## src/rtl/bpsk_demodulator_if.sv

```systemverilog
// bpsk_demodulator_if
// Sample-path bundle between the transceiver front end and the BPSK receiver.
//   en          sample strobe
//   signal_in   received sample, offset-binary
//   sine_ref_in reference sine sample, offset-binary, phase-aligned with signal_in
//   cnt_in      reference sample index inside the current symbol
//   bit_out     most recent decided bit      (bit_valid strobes an update)
//   data_out    most recent assembled word   (data_valid strobes an update)
//   locked      receiver is symbol-aligned
// master: sample source / result consumer. slave: the demodulator.
interface bpsk_demodulator_if #(
  parameter int SAMPLE_NUMBER = 256,
  parameter int SAMPLE_WIDTH  = 12,
  parameter int DATA_WIDTH    = 12
);
  localparam int CW = $clog2(SAMPLE_NUMBER);

  logic                    en;
  logic [SAMPLE_WIDTH-1:0] signal_in;
  logic [SAMPLE_WIDTH-1:0] sine_ref_in;
  logic [CW-1:0]           cnt_in;
  logic                    bit_out;
  logic                    bit_valid;
  logic [DATA_WIDTH-1:0]   data_out;
  logic                    data_valid;
  logic                    locked;

  modport master (
    output en, signal_in, sine_ref_in, cnt_in,
    input  bit_out, bit_valid, data_out, data_valid, locked
  );

  modport slave (
    input  en, signal_in, sine_ref_in, cnt_in,
    output bit_out, bit_valid, data_out, data_valid, locked
  );
endinterface

```

## src/rtl/bpsk_demodulator.sv

```systemverilog
// bpsk_demodulator
// Coherent BPSK receiver. Each symbol's samples are multiplied by the shared
// sine reference and summed; the sign of the sum is the bit. Bits are packed
// LSB-first into DATA_WIDTH-bit words.
// Ports:
//   clk  clock
//   rst  asynchronous active-low reset
//   bus  bpsk_demodulator_if.slave (sample inputs, bit/word outputs, locked)
//
// state | meaning
// IDLE  | waiting for a cnt_in==0 sample to align to a symbol boundary
// RUN   | aligned; every en sample is accumulated, bits/words are emitted
module bpsk_demodulator #(
  parameter int SAMPLE_NUMBER = 256,
  parameter int SAMPLE_WIDTH  = 12,
  parameter int DATA_WIDTH    = 12
) (
  input logic                 clk,
  input logic                 rst,
  bpsk_demodulator_if.slave   bus
);
  localparam int CW = $clog2(SAMPLE_NUMBER);
  localparam int PW = 2 * SAMPLE_WIDTH;
  localparam int AW = PW + CW;
  localparam int BW = $clog2(DATA_WIDTH);

  typedef enum logic {IDLE, RUN} state_t;

  state_t                         r_state;
  logic signed [SAMPLE_WIDTH-1:0] r_s0_s, r_s0_r;
  logic                           r_s0_last, r_s0_valid;
  logic signed [PW-1:0]           r_s1_p;
  logic                           r_s1_last, r_s1_valid;
  logic signed [AW-1:0]           r_acc;
  logic [DATA_WIDTH-1:0]          r_word;
  logic [BW-1:0]                  r_bit_cnt;
  logic                           r_bit_out, r_bit_valid;
  logic [DATA_WIDTH-1:0]          r_data_out;
  logic                           r_data_valid;

  logic signed [SAMPLE_WIDTH-1:0] w_s, w_r;
  logic                           w_accept, w_last;
  logic signed [PW-1:0]           w_prod;
  logic signed [AW-1:0]           w_sum;
  logic                           w_bit;

  // Offset-binary to two's complement: flip the MSB.
  assign w_s = {~bus.signal_in[SAMPLE_WIDTH-1],   bus.signal_in[SAMPLE_WIDTH-2:0]};
  assign w_r = {~bus.sine_ref_in[SAMPLE_WIDTH-1], bus.sine_ref_in[SAMPLE_WIDTH-2:0]};

  // While IDLE only a symbol-start sample is taken; that same sample opens RUN.
  assign w_accept = bus.en && ((r_state == RUN) || (bus.cnt_in == '0));
  assign w_last   = (bus.cnt_in == CW'(SAMPLE_NUMBER - 1));

  assign w_prod = PW'(r_s0_s) * PW'(r_s0_r);
  assign w_sum  = r_acc + AW'(r_s1_p);
  // Strictly positive correlation decides 1; a zero sum is a 0.
  assign w_bit  = ~w_sum[AW-1] & (|w_sum);

  always_ff @(posedge clk or negedge rst) begin
    if (!rst) begin
      r_state      <= IDLE;
      r_s0_s       <= '0;
      r_s0_r       <= '0;
      r_s0_last    <= 1'b0;
      r_s0_valid   <= 1'b0;
      r_s1_p       <= '0;
      r_s1_last    <= 1'b0;
      r_s1_valid   <= 1'b0;
      r_acc        <= '0;
      r_word       <= '0;
      r_bit_cnt    <= '0;
      r_bit_out    <= 1'b0;
      r_bit_valid  <= 1'b0;
      r_data_out   <= '0;
      r_data_valid <= 1'b0;
    end else begin
      r_bit_valid  <= 1'b0;
      r_data_valid <= 1'b0;

      if (r_state == IDLE && w_accept) r_state <= RUN;

      r_s0_s     <= w_s;
      r_s0_r     <= w_r;
      r_s0_last  <= w_last;
      r_s0_valid <= w_accept;

      // S1/S2 run every clock; en gaps travel as cleared valid bits.
      r_s1_p     <= w_prod;
      r_s1_last  <= r_s0_last;
      r_s1_valid <= r_s0_valid;

      if (r_s1_valid) begin
        if (!r_s1_last) begin
          r_acc <= w_sum;
        end else begin
          r_acc             <= '0;
          r_bit_out         <= w_bit;
          r_bit_valid       <= 1'b1;
          r_word[r_bit_cnt] <= w_bit;
          if (r_bit_cnt == BW'(DATA_WIDTH - 1)) begin
            r_data_out   <= {w_bit, r_word[DATA_WIDTH-2:0]};
            r_data_valid <= 1'b1;
            r_bit_cnt    <= '0;
          end else begin
            r_bit_cnt <= r_bit_cnt + BW'(1);
          end
        end
      end
    end
  end

  assign bus.bit_out    = r_bit_out;
  assign bus.bit_valid  = r_bit_valid;
  assign bus.data_out   = r_data_out;
  assign bus.data_valid = r_data_valid;
  assign bus.locked     = (r_state == RUN);
endmodule

```

## src/flat_wrapper.sv

```systemverilog
// flat-port wrapper written by rule: the top's interface ports become plain ports
module bpsk_demodulator_flat 
#(
  parameter int SAMPLE_NUMBER = 256,
  parameter int SAMPLE_WIDTH  = 12,
  parameter int DATA_WIDTH    = 12
)
  (clk, rst, bus_en, bus_signal_in, bus_sine_ref_in, bus_cnt_in, bus_bit_out, bus_bit_valid, bus_data_out, bus_data_valid, bus_locked);
  bpsk_demodulator_if #(.SAMPLE_NUMBER(SAMPLE_NUMBER), .SAMPLE_WIDTH(SAMPLE_WIDTH), .DATA_WIDTH(DATA_WIDTH)) bus_i ();
  input logic clk;
  input logic rst;
  input wire logic [$bits(bus_i.en)-1:0] bus_en;
  input wire logic [$bits(bus_i.signal_in)-1:0] bus_signal_in;
  input wire logic [$bits(bus_i.sine_ref_in)-1:0] bus_sine_ref_in;
  input wire logic [$bits(bus_i.cnt_in)-1:0] bus_cnt_in;
  output wire logic [$bits(bus_i.bit_out)-1:0] bus_bit_out;
  output wire logic [$bits(bus_i.bit_valid)-1:0] bus_bit_valid;
  output wire logic [$bits(bus_i.data_out)-1:0] bus_data_out;
  output wire logic [$bits(bus_i.data_valid)-1:0] bus_data_valid;
  output wire logic [$bits(bus_i.locked)-1:0] bus_locked;
  assign bus_i.en = bus_en;
  assign bus_i.signal_in = bus_signal_in;
  assign bus_i.sine_ref_in = bus_sine_ref_in;
  assign bus_i.cnt_in = bus_cnt_in;
  assign bus_bit_out = bus_i.bit_out;
  assign bus_bit_valid = bus_i.bit_valid;
  assign bus_data_out = bus_i.data_out;
  assign bus_data_valid = bus_i.data_valid;
  assign bus_locked = bus_i.locked;
  bpsk_demodulator #(.SAMPLE_NUMBER(SAMPLE_NUMBER), .SAMPLE_WIDTH(SAMPLE_WIDTH), .DATA_WIDTH(DATA_WIDTH)) u_core (.clk(clk), .rst(rst), .bus(bus_i));
endmodule
```

## config.mk

```make
export PLATFORM = ihp-sg13g2
export DESIGN_NAME = bpsk_demodulator_flat
export DESIGN_NICKNAME = d
export VERILOG_FILES = /design/src/rtl/bpsk_demodulator_if.sv /design/src/rtl/bpsk_demodulator.sv /design/src/flat_wrapper.sv
export SDC_FILE = /design/constraint.sdc
export NUM_CORES = 1
export LEC_CHECK = 0
export BUFFER_PORTS_ARGS = -buffer_cell sg13g2_buf_4
export CAP_MARGIN = 20
export CORE_ASPECT_RATIO = 0.9
export CORE_MARGIN = 20
export CORE_UTILIZATION = 46
export CTS_CLUSTER_DIAMETER = 100
export DETAILED_ROUTE_END_ITERATION = 10
export MAX_ROUTING_LAYER = Metal4
export SYNTH_ARGS = -nofsm -noshare
export SYNTH_HDL_FRONTEND = slang
export SYNTH_SLANG_ARGS = --single-unit
```

## constraint.sdc

```tcl
create_clock -name clk -period 3.85 [get_ports clk]
set_input_delay 0.385 -clock clk [delete_from_list [all_inputs] [get_ports clk]]
set_output_delay 0.385 -clock clk [all_outputs]
set_load 0.005 [all_outputs]
```

Word level (Yosys, flattened, before mapping) --
Cells that the tools add are included.
Storage, ports and cells: output and inout port bits 16, input port bits 35, logic and storage cells 45, flip-flop bits (word level) 116
Operators by class: eq/ne operators 2, add/sub/neg operators 2, reduce and logical (&&, ||, !) cells 8, bitwise gates (word level) 5, muxes and demuxes 10, $mul 1, magnitude comparators 2
Operators by type and width (number):
- 32-bit by 24-bit adder with 32-bit output | 1
- 32-bit 2-to-1 mux | 1
- 32-bit OR reduction | 1
- 12-bit by 12-bit multiplier with 24-bit output | 1
- 12-bit bitwise mux | 1
- 8-bit == test, second input constant | 1
- 8-bit logical NOT | 1
- 1-bit 2-to-1 mux | 6
- 4-bit by 5-bit less-than comparator with 1-bit output, second input constant | 1
- 4-bit by 1-bit adder with 4-bit output, second input constant | 1
- 1-bit demux with 4-bit select | 1
- 4-bit == test, second input constant | 1
- 4-bit by 1-bit >= comparator with 1-bit output, second input constant | 1
- 4-bit 2-to-1 mux | 1
- 1-bit inverter | 4
- 1-bit logical AND | 3
- 3-bit AND reduction | 1
- 2-bit AND reduction | 1
- 1-bit bitwise AND | 1
- 1-bit logical OR | 1

Depth between registers and ports, before layout --
Gate-level depths: netlist of run 1.
depth in word-level cells 5, depth in mapped cells 30, gate-level depth less buffers 21

Worst setup path before layout of run 1 --
OpenSTA, ideal clock, no wires.
kind register -> register, start point register u_core.r_acc[1], end point register u_core.r_bit_out (netlist: u_core.bus.bit_out), slack 0.493 ns, buffers on the path 9, data arrival time 3.235 ns, stages on the path, launching flop included 30, data required time 3.728 ns, clock period less this slack 3.357 ns, setup time 0.122 ns, cell sequence dfrbpq_1 buf_2 a22oi_1 or3_1 buf_1 nand3_1 a221oi_1 or4_1 a22oi_1 buf_2 o21ai_1 a221oi_1 nor3_1 o21ai_1 buf_2 a21oi_1 a221oi_1 buf_2 a21o_1 buf_4 and4_1 buf_4 nand3_1 mux2_1 xnor2_1 nand4_1 and2_1 buf_2 buf_4 mux2_1
On the way: cells in the longest elaborated chain, start to end 3, elaborated cells on any way between the ends 4, those cells by class add/sub: 1; bitwise: 2; reduce/logical: 1
Ends and longest elaborated chain:
- from (decl) | line bpsk_demodulator.sv:34 | logic signed [AW-1:0] r_acc;
- from (signal assigned) | line bpsk_demodulator.sv:95 | r_acc <= w_sum;
- 32-bit by 24-bit adder with 32-bit output * | line bpsk_demodulator.sv:56 | assign w_sum = r_acc + AW'(r_s1_p);
- 32-bit OR reduction / 1-bit inverter (equally long branches) | line bpsk_demodulator.sv:58 | assign w_bit = ~w_sum[AW-1] & (|w_sum);
- 1-bit bitwise AND * | line bpsk_demodulator.sv:58
- to (signal assigned) | line bpsk_demodulator.sv:98 | r_bit_out <= w_bit;
- to (decl) | line bpsk_demodulator.sv:37 | logic r_bit_out, r_bit_valid;
Mark *: on every way between the ends. The rest lies on a longest branch, timed or not. A chain may end at the register's enable or synchronous reset.

Final worst setup path of run 1 --
start point register u_core.r_s1_p[1], end point register u_core.r_word[9]
On the way: cells in the longest elaborated chain, start to end 4, elaborated cells on any way between the ends 5, those cells by class add/sub: 1; mux: 1; bitwise: 2; reduce/logical: 1
Ends and longest elaborated chain:
- from (decl) | line bpsk_demodulator.sv:32 | logic signed [PW-1:0] r_s1_p;
- from (signal assigned) | line bpsk_demodulator.sv:89 | r_s1_p <= w_prod;
- 32-bit by 24-bit adder with 32-bit output * | line bpsk_demodulator.sv:56
- 32-bit OR reduction / 1-bit inverter (equally long branches) | line bpsk_demodulator.sv:58
- 1-bit bitwise AND * | line bpsk_demodulator.sv:58
- 12-bit bitwise mux * | line bpsk_demodulator.sv:100 | r_word[r_bit_cnt] <= w_bit;
- to (signal, indexed assignment) | line bpsk_demodulator.sv:100
- to (decl) | line bpsk_demodulator.sv:35 | logic [DATA_WIDTH-1:0] r_word;
Marked as above.

==> results of run 1 <==
Yosys cell counts, types with 6 or more instances:
library cell / n
nand2_1: 271
xnor2_1: 242
o21ai_1: 171
nor2_1: 143
dfrbpq_1: 115
buf_1: 106
a21oi_1: 102
xor2_1: 88
inv_1: 62
or2_1: 53
and2_1: 46
a22oi_1: 40
nand2b_1: 38
mux2_1: 33
nand3_1: 33
a21o_1: 32
a221oi_1: 31
nor3_1: 30
nor2b_1: 29
buf_2: 27
buf_8: 27
nand4_1: 24
nand3b_1: 13
buf_4: 12
nand2_2: 11
nor4_1: 10
or3_1: 9
and3_1: 6
buf_16: 6
timing repair:
item	CTS	global route
resized for setup	0	53
endpoints found under the setup margin	0	19
setup buffers	0	76
endpoints found under the hold margin	0	0
worst reg2reg max path, delay by kind of cell (launching register included):
family | cells | stage delay, ns
mux | 1 | 0.14
flops | 1 | 0.22
compound gates | 4 | 0.58
simple gates | 10 | 1.46
xor+xnor | 2 | 0.28
buf+inv | 12 | 0.94
cells by family after synthesis:
| family | share of synthesized area [%] |
|---|---|
| AO/OA/AOI/OAI | 16.4 |
| XOR/XNOR | 20.5 |
| buffers and inverters | 10.5 |
| flip-flops | 24.1 |
| multiplexers | 2.57 |
| AND/OR/NAND/NOR | 25.9 |
power by group through the flow:
stage | combinational (mW) | sequential (mW) | clock (mW)
finish | 3.98 | 2.36 | 1.78
global route | 4.42 | 2.40 | 1.87
CTS | 3.74 | 2.36 | 1.80
detailed placement | 3.73 | 2.37 | 0
global placement | 3.63 | 2.36 | 0
floorplan | 3.45 | 2.17 | 0
metrics by stage:
step           instances  setup WS (ns)  hold slack (ns)
2_1_floorplan       1824          0.493            0.184
3_3_place_gp        1821          0.169            0.187
3_5_place_dp        1821         0.0529            0.184
4_1_cts             1883         0.0631           0.0635
5_1_grt             1959         -0.142           0.0479
6_report            1959          0.101           0.0971
registers in the layout, summed over array words and instances, names as in the netlist:
| register | cells |
|---|---|
| u_core.bus.bit_out | 1 |
| u_core.bus.bit_valid | 1 |
| u_core.bus.data_out | 12 |
| u_core.bus.data_valid | 1 |
| u_core.bus.locked | 1 |
| u_core.r_acc | 32 |
| u_core.r_bit_cnt | 4 |
| u_core.r_s0_last | 1 |
| u_core.r_s0_r | 12 |
| u_core.r_s0_s | 12 |
| u_core.r_s0_valid | 1 |
| u_core.r_s1_last | 1 |
| u_core.r_s1_p | 24 |
| u_core.r_s1_valid | 1 |
| u_core.r_word | 11 |
final cells by class:
cell class	count	area, um2	share of cell area [%]
multi-input combinational	1467	15300	60.7
clock inverter	13	70.8	0.281
timing repair buffer	251	2320	9.22
clock buffer	49	1500	5.97
sequential	115	5650	22.4
inverter	64	352	1.40
metal layers:
| layer | routed length [um] | up-vias |
|---|---|---|
| Metal1 | - | 6328 |
| Metal2 | 22000 | 5418 |
| Metal3 | 19400 | 274 |
| Metal4 | 1240 | 0 |
| Metal5 | 0 | - |
layout by cell type (no fill, tap or decap), types with 6 or more instances in the layout:
cell type and instances:
nor2_1 142, a21oi_1 97, or2_1 53, dfrbpq_2 9, a22oi_1 40, xnor2_1 242, nand4_1 24, nand2_1 270
buf_8 35, nor3_1 30, and3_1 6, and2_1 45, nand3_1 33, a21o_1 31, xor2_1 88, o21ai_1 171
buf_2 31, nor2b_1 28, or3_1 9, buf_1 161, buf_4 57, buf_16 16, nand2_2 12, inv_1 75
a221oi_1 31, dfrbpq_1 106, nand3b_1 13, a21oi_2 8, mux2_1 33, nor4_1 10, nand2b_1 37
final timing paths:
check	start	endpoint	slack [ns]
setup / recovery	u_core.r_s1_p[1]	u_core.r_word[9]	0.10
hold / removal	bus_signal_in[7]	u_core.r_s0_s[7]	0.1
setup reg to reg	u_core.r_s1_p[1]	u_core.r_word[9]	0.10
hold reg to reg	u_core.r_s0_valid	u_core.r_s1_valid	0.19
max in group asynchronous	rst	u_core.r_acc[6]	2.67
min in group asynchronous	rst	u_core.r_s1_p[21]	0.23
==> qor.csv, run 1 <==
stage,metric,value,unit
outcome,status,finished with violations,
outcome,violations,max-fanout violations,
global_route,globalRoutemetal4Util,0,%
timing,finalCritPeriodShare,97.4,%
global_route,grtUsageTotal,10.7,%
clock_tree,ctsHoldBuffers,0,
clock_tree,cts_buffers,49,
pwr,p_int,5.19,mW
worst_setup_path,crit_type,reg -> reg,
timing,clock-skew-final,0.0152,ns
worst_setup_path,critPathRequiredTime,4.10,ns
pwr,p_comb_share,49.0,%
global_route,grt_most_used_layer,Metal2,
pwr,power_density,322,nW/um2
final_layout,final_cell_area,25200,um2
pwr,finalPower,8.11,mW
route,routed_wl,42.7,mm
yosys,yosys.area.top_type,dfrbpq_1,
clock_tree,cts_tree,done,
pwr,clock_power_share,21.9,%
global_route,grt_max_degree,17,
final_layout,post-route-util,51.1,%
global_route,groute.layer.metal2.usage,18.2,%
worst_setup_path,critPathMaxFanout,5,
final_layout,antennaDiodeCount,0,
route,wire_per_inst,21.8,um
timing,drv_slew,0,
route,post-route-drc-count,0,
route,via_count,12000,
timing,tightest_slew,0.364,ns
worst_setup_path,crit_cells,29,
yosys,syn-num-nets,1859,
final_layout,fillers,2914,
die,core,49300,um2
global_route,gr-total-overflow,0,
die,initial_core_util,47.4,%
pwr,sw_frac_of_total,36.0,%
hold_path,min_path_type,in -> reg,
pwr,peakVddDrop,3.20,mV
clock_tree,cts_htree_levels,5,
final_layout,syn2layout_area_growth,7.99,%
global_route,antenna_found_initial,0,
yosys,synth_cell_types,38,
place,placedInstanceArea,22900,um2
clock_tree,cts.sinks,115,
route,vias_per_cell,6.14,
yosys,synth_area_leaders,"dfrbpq_1, xnor2_1, nand2_1",
die,num_rows,55,
clock_tree,clk_pin_slew,0.03,ns
pwr,p_sw,2.92,mW
place,io_buffers,50,
yosys,netlist_area,23300,um2
worst_setup_path,crit_buf_inv,12,
worst_setup_path,setup.worst_path.start_class,flip-flop,
die,die_y,254,um
final_layout,drive_above_1_share,9.19,%
worst_setup_path,worst_path_most_repeated_cell,buf_1,
hold_path,hold_depth,1,
worst_setup_path,cpPeakStageDelay,0.22,ns
global_route,grt_pass1_vias,11600,
final_layout,final_nets,1983,
die,num_tap_cells,0,
clock_tree,clockRootBuffer,buf_8,
die,dieWidth,277,um
run,max_cap_violations,0,
timing,finalSetupViolations,0,
timing,hold_violations,0,
yosys,yosysWarnings,1,
worst_setup_path,cp-end-kind,flip-flop,
yosys,synth_seq_cells,115,
worst_setup_path,crit_arrival,3.99,ns
pwr,p_seq_share,29.1,%
route,ant_nets,0,
yosys,seq_area_frac_synth,24.1,%
global_route,use_metal3,13.2,%
die,ioPinCount,51,
route,drt_iter0_markers,597,
pwr,total_leakage_power,1650,nW
global_route,grt_pass1_wl,67.8,mm
yosys,postSynthCellCount,1824,
timing,tns,0,ns
yosys,postSynthAreaPerCell,12.8,um2
worst_setup_path,reg2reg_depth,29,
place,gp_congestion,0.603,
yosys,synth-main-ff-cell,dfrbpq_1,
route,drt_first_pass_iters,5,
clock_tree,clk_path_buf_depth,3,
clock_tree,clk_latency,0.37,ns
worst_setup_path,crit_family,simple AND/OR/NAND/NOR gates,
yosys,yosys.area.top_type_share,24.1,%
timing,fmax,267,MHz
timing,rsz0062_at_grt,yes,
timing,drv_fanout,1,
timing,fin_crit,3.75,ns
worst_setup_path,slowest_stage,dfrbpq_1,
timing,max_slew_margin,85.5,%
place,dp_hpwl,32.5,mm
die,die-area,70400,um2
Note: power is estimated with default switching activity, not from simulation.
==> run 2, diff against run 1 <==
--- a/config.mk
+++ b/config.mk
@@ -9,10 +9,12 @@
 export CAP_MARGIN = 20
 export CORE_ASPECT_RATIO = 0.9
 export CORE_MARGIN = 20
-export CORE_UTILIZATION = 46
+export CORE_UTILIZATION = 50
 export CTS_CLUSTER_DIAMETER = 100
 export DETAILED_ROUTE_END_ITERATION = 10
 export MAX_ROUTING_LAYER = Metal4
+export PLACE_DENSITY = 0.67
+export SETUP_SLACK_MARGIN = 0.5
 export SYNTH_ARGS = -nofsm -noshare
 export SYNTH_HDL_FRONTEND = slang
 export SYNTH_SLANG_ARGS = --single-unit
==> qor.csv, run 2 (synthesized netlist as in run 1, its figures left out) <==
stage,metric,value,unit
global_route,grt_pass1_wl,73.1,mm
die,dieWidth,268,um
route,routed_wl,46.1,mm
global_route,grt_pass1_vias,12300,
worst_setup_path,cpPeakStageDelay,0.21,ns
clock_tree,clk_pin_slew,0.03,ns
timing,rsz0062_at_grt,yes,
clock_tree,clockRootBuffer,buf_8,
clock_tree,ctsHoldBuffers,0,
final_layout,layout_commonest_cell,buf_1,
timing,clock-skew-final,0.0175,ns
worst_setup_path,critPathMaxFanout,8,
route,drt_first_pass_iters,5,
worst_setup_path,reg2reg_depth,41,
worst_setup_path,cp-end-kind,flip-flop,
run,max_cap_violations,0,
global_route,antenna_found_initial,0,
clock_tree,cts_tree,done,
clock_tree,cts_buffers,49,
outcome,violations,max-fanout violations,
worst_setup_path,r2r_slack,0.09,ns
die,num_tap_cells,0,
timing,hold_violations,0,
die,num_rows,53,
worst_setup_path,critPathRequiredTime,4.10,ns
worst_setup_path,slowest_stage,dfrbpq_2,
pwr,finalPower,8.71,mW
final_layout,fin_cells,2138,
final_layout,syn2layout_area_growth,15.3,%
hold_path,hold-path-endpoint,u_core.r_s0_s[0],
worst_setup_path,worst_path_most_repeated_cell,buf_1,
route,wire_per_inst,21.5,um
route,vias_per_cell,6.05,
die,ioPinCount,51,
final_layout,drive_above_1_share,11.8,%
final_layout,top_regs,"u_core.r_acc: 32 flops, u_core.r_s1_p: 24 flops",
timing,drv_fanout,1,
global_route,grt_max_degree,17,
place,gp_congestion,0.601,
final_layout,final_nets,2162,
pwr,peakVddDrop,7.78,mV
timing,drv_slew,0,
route,ant_nets,0,
pwr,total_leakage_power,1340,nW
clock_tree,clk_path_buf_depth,3,
global_route,grtUsageTotal,12.3,%
worst_setup_path,setup.worst_path.start_class,flip-flop,
die,die-area,65600,um2
worst_setup_path,r2r_start,u_core.r_s0_s[1],
hold_path,min_path_type,in -> reg,
hold_path,hold_start,bus_signal_in[0],
worst_setup_path,crit_type,reg -> reg,
outcome,status,finished with violations,
route,post-route-drc-count,0,
hold_path,hold_depth,1,
worst_setup_path,r2r_end,u_core.r_s1_p[7],
global_route,gr-total-overflow,0,
place,io_buffers,50,
final_layout,antennaDiodeCount,0,
clock_tree,clk_latency,0.38,ns
route,drt_iter0_markers,790,
final_layout,fillers,2496,
timing,tightest_slew,0.389,ns
place,dp.cells,1824,
timing,finalSetupViolations,0,
place,dp_hpwl,32.5,mm
timing,max_slew_margin,84.5,%
timing,fin_crit,3.76,ns
final_layout,largest_register,u_core.r_acc,
die,initial_core_util,51.2,%
route,via_count,12900,
clock_tree,cts.sinks,115,
pwr,power_density,324,nW/um2
timing,finalCritPeriodShare,97.6,%
final_layout,final_cell_mix,"buf_1, nand2_1, xnor2_1",
final_layout,largest_register_ffs,32,
clock_tree,cts_htree_levels,5,
timing,fmax,266,MHz
worst_setup_path,crit_arrival,4.01,ns
die,core,45600,um2
die,die_y,245,um
run 2: repair_timing:
item	in CTS	in global routing
setup buffers	162	90
resized for setup	74	59
pin swaps	84	98
endpoints found under the setup margin	20	24
hold endpoints to repair	0	0
run 2: worst max-delay path by stage:
stage                               to  slack (ns)             start  depth (start not counted)
floorplan           u_core.bus.bit_out        0.51  u_core.r_s1_p[1]                         30
global placement     u_core.r_s1_p[22]        0.18  u_core.r_s0_r[0]                         22
detailed placement   u_core.r_s1_p[22]        0.04  u_core.r_s0_r[0]                         22
CTS                  u_core.r_s1_p[22]        0.38  u_core.r_s0_r[5]                         23
global route         u_core.r_s1_p[22]       -0.21  u_core.r_s0_r[5]                         24
finish                u_core.r_s1_p[7]        0.09  u_core.r_s0_s[1]                         41
run 2: critical path: cells and delay by family (launching register included):
kind                   cells  cell delay (ns)
XOR/XNOR                   1             0.10
flip-flops                 1             0.21
AO/OA/AOI/OAI              3             0.52
buffers and inverters     32             2.30
AND/OR/NAND/NOR            5             0.46
run 2: through the flow:
stage / instance area [um2] / utilization (%) / setup TNS [ns] / hold slack, ns / setup slack [ns]
4_1_cts: 26000 / 57.0 / 0 / 0.0572 / 0.379
3_5_place_dp: 22900 / 50.3 / 0 / 0.185 / 0.0435
2_1_floorplan: 23300 / - / 0 / 0.184 / 0.513
6_report: 26900 / 59.0 / 0 / 0.0937 / 0.0919
3_3_place_gp: 22900 / 50.3 / 0 / 0.189 / 0.176
5_1_grt: 26900 / 59.0 / -0.934 / 0.0363 / -0.205
run 2: area by class of cell:
cell class / instances / area (um2) / share of cell area [%]
Inverter: 64 / 354 / 1.31
Sequential cell: 115 / 5660 / 21.0
Timing Repair Buffer: 430 / 3900 / 14.5
Multi-Input combinational cell: 1467 / 15400 / 57.3
Clock inverter: 13 / 70.8 / 0.263
Clock buffer: 49 / 1500 / 5.59
run 2: layer usage:
| layer | vias to the layer above | GRT usage (%) | part of all wire, % | wire length, um |
|---|---|---|---|---|
| Metal4 | 0 | 0.195 | 5.0 | 2280 |
| Metal2 | 5805 | 22.0 | 52 | 23900 |
| Metal1 | 6693 | - | - | - |
| Metal5 | - | - | 0 | 0 |
| Metal3 | 445 | 14.1 | 43 | 19900 |
run 2: power breakdown:
part           internal [mW]  total (mW)  switching (mW)
Combinational           2.19        4.57            2.38
Clock                   1.24        1.77           0.531
Sequential              2.13        2.37           0.244
==> run 3, diff against run 2 <==
--- a/config.mk
+++ b/config.mk
@@ -14,6 +14,7 @@
 export DETAILED_ROUTE_END_ITERATION = 10
 export MAX_ROUTING_LAYER = Metal4
 export PLACE_DENSITY = 0.67
+export RECOVER_POWER = 50
 export SETUP_SLACK_MARGIN = 0.5
 export SYNTH_ARGS = -nofsm -noshare
 export SYNTH_HDL_FRONTEND = slang
==> qor.csv, run 3 (synthesized netlist as in run 1, its figures left out) <==
stage,metric,value,unit
timing,max_slew_margin,84.1,%
pwr,sw_frac_of_total,36.1,%
die,dieWidth,268,um
global_route,grtUsageTotal,12.3,%
final_layout,final_nets,2162,
route,routed_wl,46.0,mm
clock_tree,clk_pin_slew,0.03,ns
clock_tree,clk_path_buf_depth,3,
clock_tree,ctsHoldBuffers,0,
clock_tree,cts_tree,done,
route,vias_per_cell,6.04,
die,initial_core_util,51.2,%
timing,fin_hold_ws,0.180,ns
die,num_tap_cells,0,
final_layout,fillers,2498,
pwr,p_int,5.56,mW
hold_path,min_path_type,reg -> reg,
worst_setup_path,cp-end-kind,flip-flop,
timing,drv_fanout,1,
final_layout,top_regs,"u_core.r_acc: 32 flops, u_core.r_s1_p: 24 flops",
final_layout,largest_register_ffs,32,
die,die_y,245,um
route,via_count,12900,
timing,drv_slew,0,
final_layout,drive_above_1_share,10.5,%
route,wl_metal2,23.7,mm
die,die-area,65600,um2
clock_tree,cts_buffers,49,
final_layout,fin_cells,2138,
die,core,45600,um2
worst_setup_path,worst_path_most_repeated_cell,buf_1,
outcome,status,finished with violations,
final_layout,antennaDiodeCount,0,
worst_setup_path,crit_arrival,3.99,ns
worst_setup_path,critPathMaxFanout,8,
final_layout,post-route-util,59.0,%
timing,fmax,267,MHz
worst_setup_path,r2r_slack,0.11,ns
timing,finalCritPeriodShare,97.3,%
worst_setup_path,cpPeakStageDelay,0.21,ns
timing,tightest_slew,0.398,ns
die,num_rows,53,
pwr,peakVddDrop,7.78,mV
final_layout,final_cell_mix,"buf_1, nand2_1, xnor2_1",
die,ioPinCount,51,
route,post-route-drc-count,0,
clock_tree,cts_htree_levels,5,
clock_tree,clockRootBuffer,buf_8,
worst_setup_path,crit_type,reg -> reg,
global_route,grt_pass1_wl,73.1,mm
pwr,p_sw,3.15,mW
pwr,finalPower,8.70,mW
global_route,grt_pass1_vias,12300,
outcome,violations,max-fanout violations,
timing,clock-skew-final,0.0175,ns
clock_tree,cts.sinks,115,
global_route,gr-total-overflow,0,
final_layout,largest_register,u_core.r_acc,
global_route,grt_max_degree,17,
pwr,clock_power_share,20.4,%
final_layout,syn2layout_area_growth,15.2,%
final_layout,final_cell_area,26900,um2
timing,finalSetupViolations,0,
timing,setup_slack,0.106,ns
final_layout,layout_commonest_cell,buf_1,
route,drt_iter0_markers,792,
pwr,p_seq_share,27.2,%
worst_setup_path,slowest_stage,dfrbpq_2,
route,dr_wl_metal4,2.46,mm
route,wl_metal3,19.8,mm
run,max_cap_violations,0,
clock_tree,clk_latency,0.38,ns
global_route,antenna_found_initial,0,
worst_setup_path,setup.worst_path.start_class,flip-flop,
place,placedInstanceArea,22900,um2
place,dp.cells,1824,
timing,fin_crit,3.74,ns
route,wire_per_inst,21.5,um
worst_setup_path,critPathRequiredTime,4.10,ns
timing,rsz0062_at_grt,yes,
pwr,p_comb_share,52.4,%
timing,hold_violations,0,
route,ant_nets,0,
place,dp_hpwl,32.5,mm
timing,tns,0,ns
place,preCtsSetupSlack,0.0435,ns
pwr,power_density,324,nW/um2
place,io_buffers,50,
route,drt_first_pass_iters,5,
pwr,total_leakage_power,1340,nW
place,gp_congestion,0.601,
-- run 3: path summary, 6_finish.rpt --
| path | cells past startpoint | endpoint | startpoint |
|---|---|---|---|
| setup / recovery | 41 | u_core.r_s1_p[7] | u_core.r_s0_s[1] |
| hold / removal | 0 | u_core.r_s1_last | u_core.r_s0_last |
| setup reg to reg | 41 | u_core.r_s1_p[7] | u_core.r_s0_s[1] |
| hold reg to reg | 0 | u_core.r_s1_last | u_core.r_s0_last |
| max in group asynchronous | 5 | u_core.r_acc[12] | rst |
| min in group asynchronous | 1 | u_core.r_s0_r[10] | rst |
-- run 3: layout make-up --
| type | instances | area, um2 | area share (%) |
|---|---|---|---|
| sequential | 115 | 5660 | 21.0 |
| multi-input combinational | 1467 | 15400 | 57.3 |
| clock inverter | 13 | 70.8 | 0.263 |
| timing repair buffer | 430 | 3890 | 14.5 |
| clock buffer | 49 | 1500 | 5.59 |
| inverter | 64 | 354 | 1.32 |
-- run 3: worst max-delay path: cells and delay by family (launching register included) --
| kind | cells | cell delay (ns) |
|---|---|---|
| compound gates | 3 | 0.52 |
| xor+xnor | 1 | 0.10 |
| buf+inv | 32 | 2.31 |
| flops | 1 | 0.21 |
| simple gates | 5 | 0.46 |
-- run 3: power groups by stage --
| stage | registers [mW] | clock network, mW | logic [mW] |
|---|---|---|---|
| after floorplan | 2.17 | 0 | 3.46 |
| after global placement | 2.37 | 0 | 3.61 |
| after detailed placement | 2.37 | 0 | 3.73 |
| after CTS | 2.37 | 1.79 | 4.15 |
| after global routing | 2.41 | 1.86 | 5.04 |
| final | 2.37 | 1.77 | 4.56 |
-- run 3: routing by layer --
metal | GRT usage [%] | vias up | share of wire, %
Metal1 | - | 6691 | -
Metal2 | 22.0 | 5779 | 52
Metal3 | 14.1 | 443 | 43
Metal4 | 0.195 | 0 | 5.4
Metal5 | - | - | 0
-- run 3: what timing repair did --
action / in CTS / in global routing
endpoints found under the hold margin: 0 / 0
setup endpoints to repair: 20 / 24
pin swaps: 84 / 98
gates resized for setup: 74 / 59
setup buffers: 162 / 90
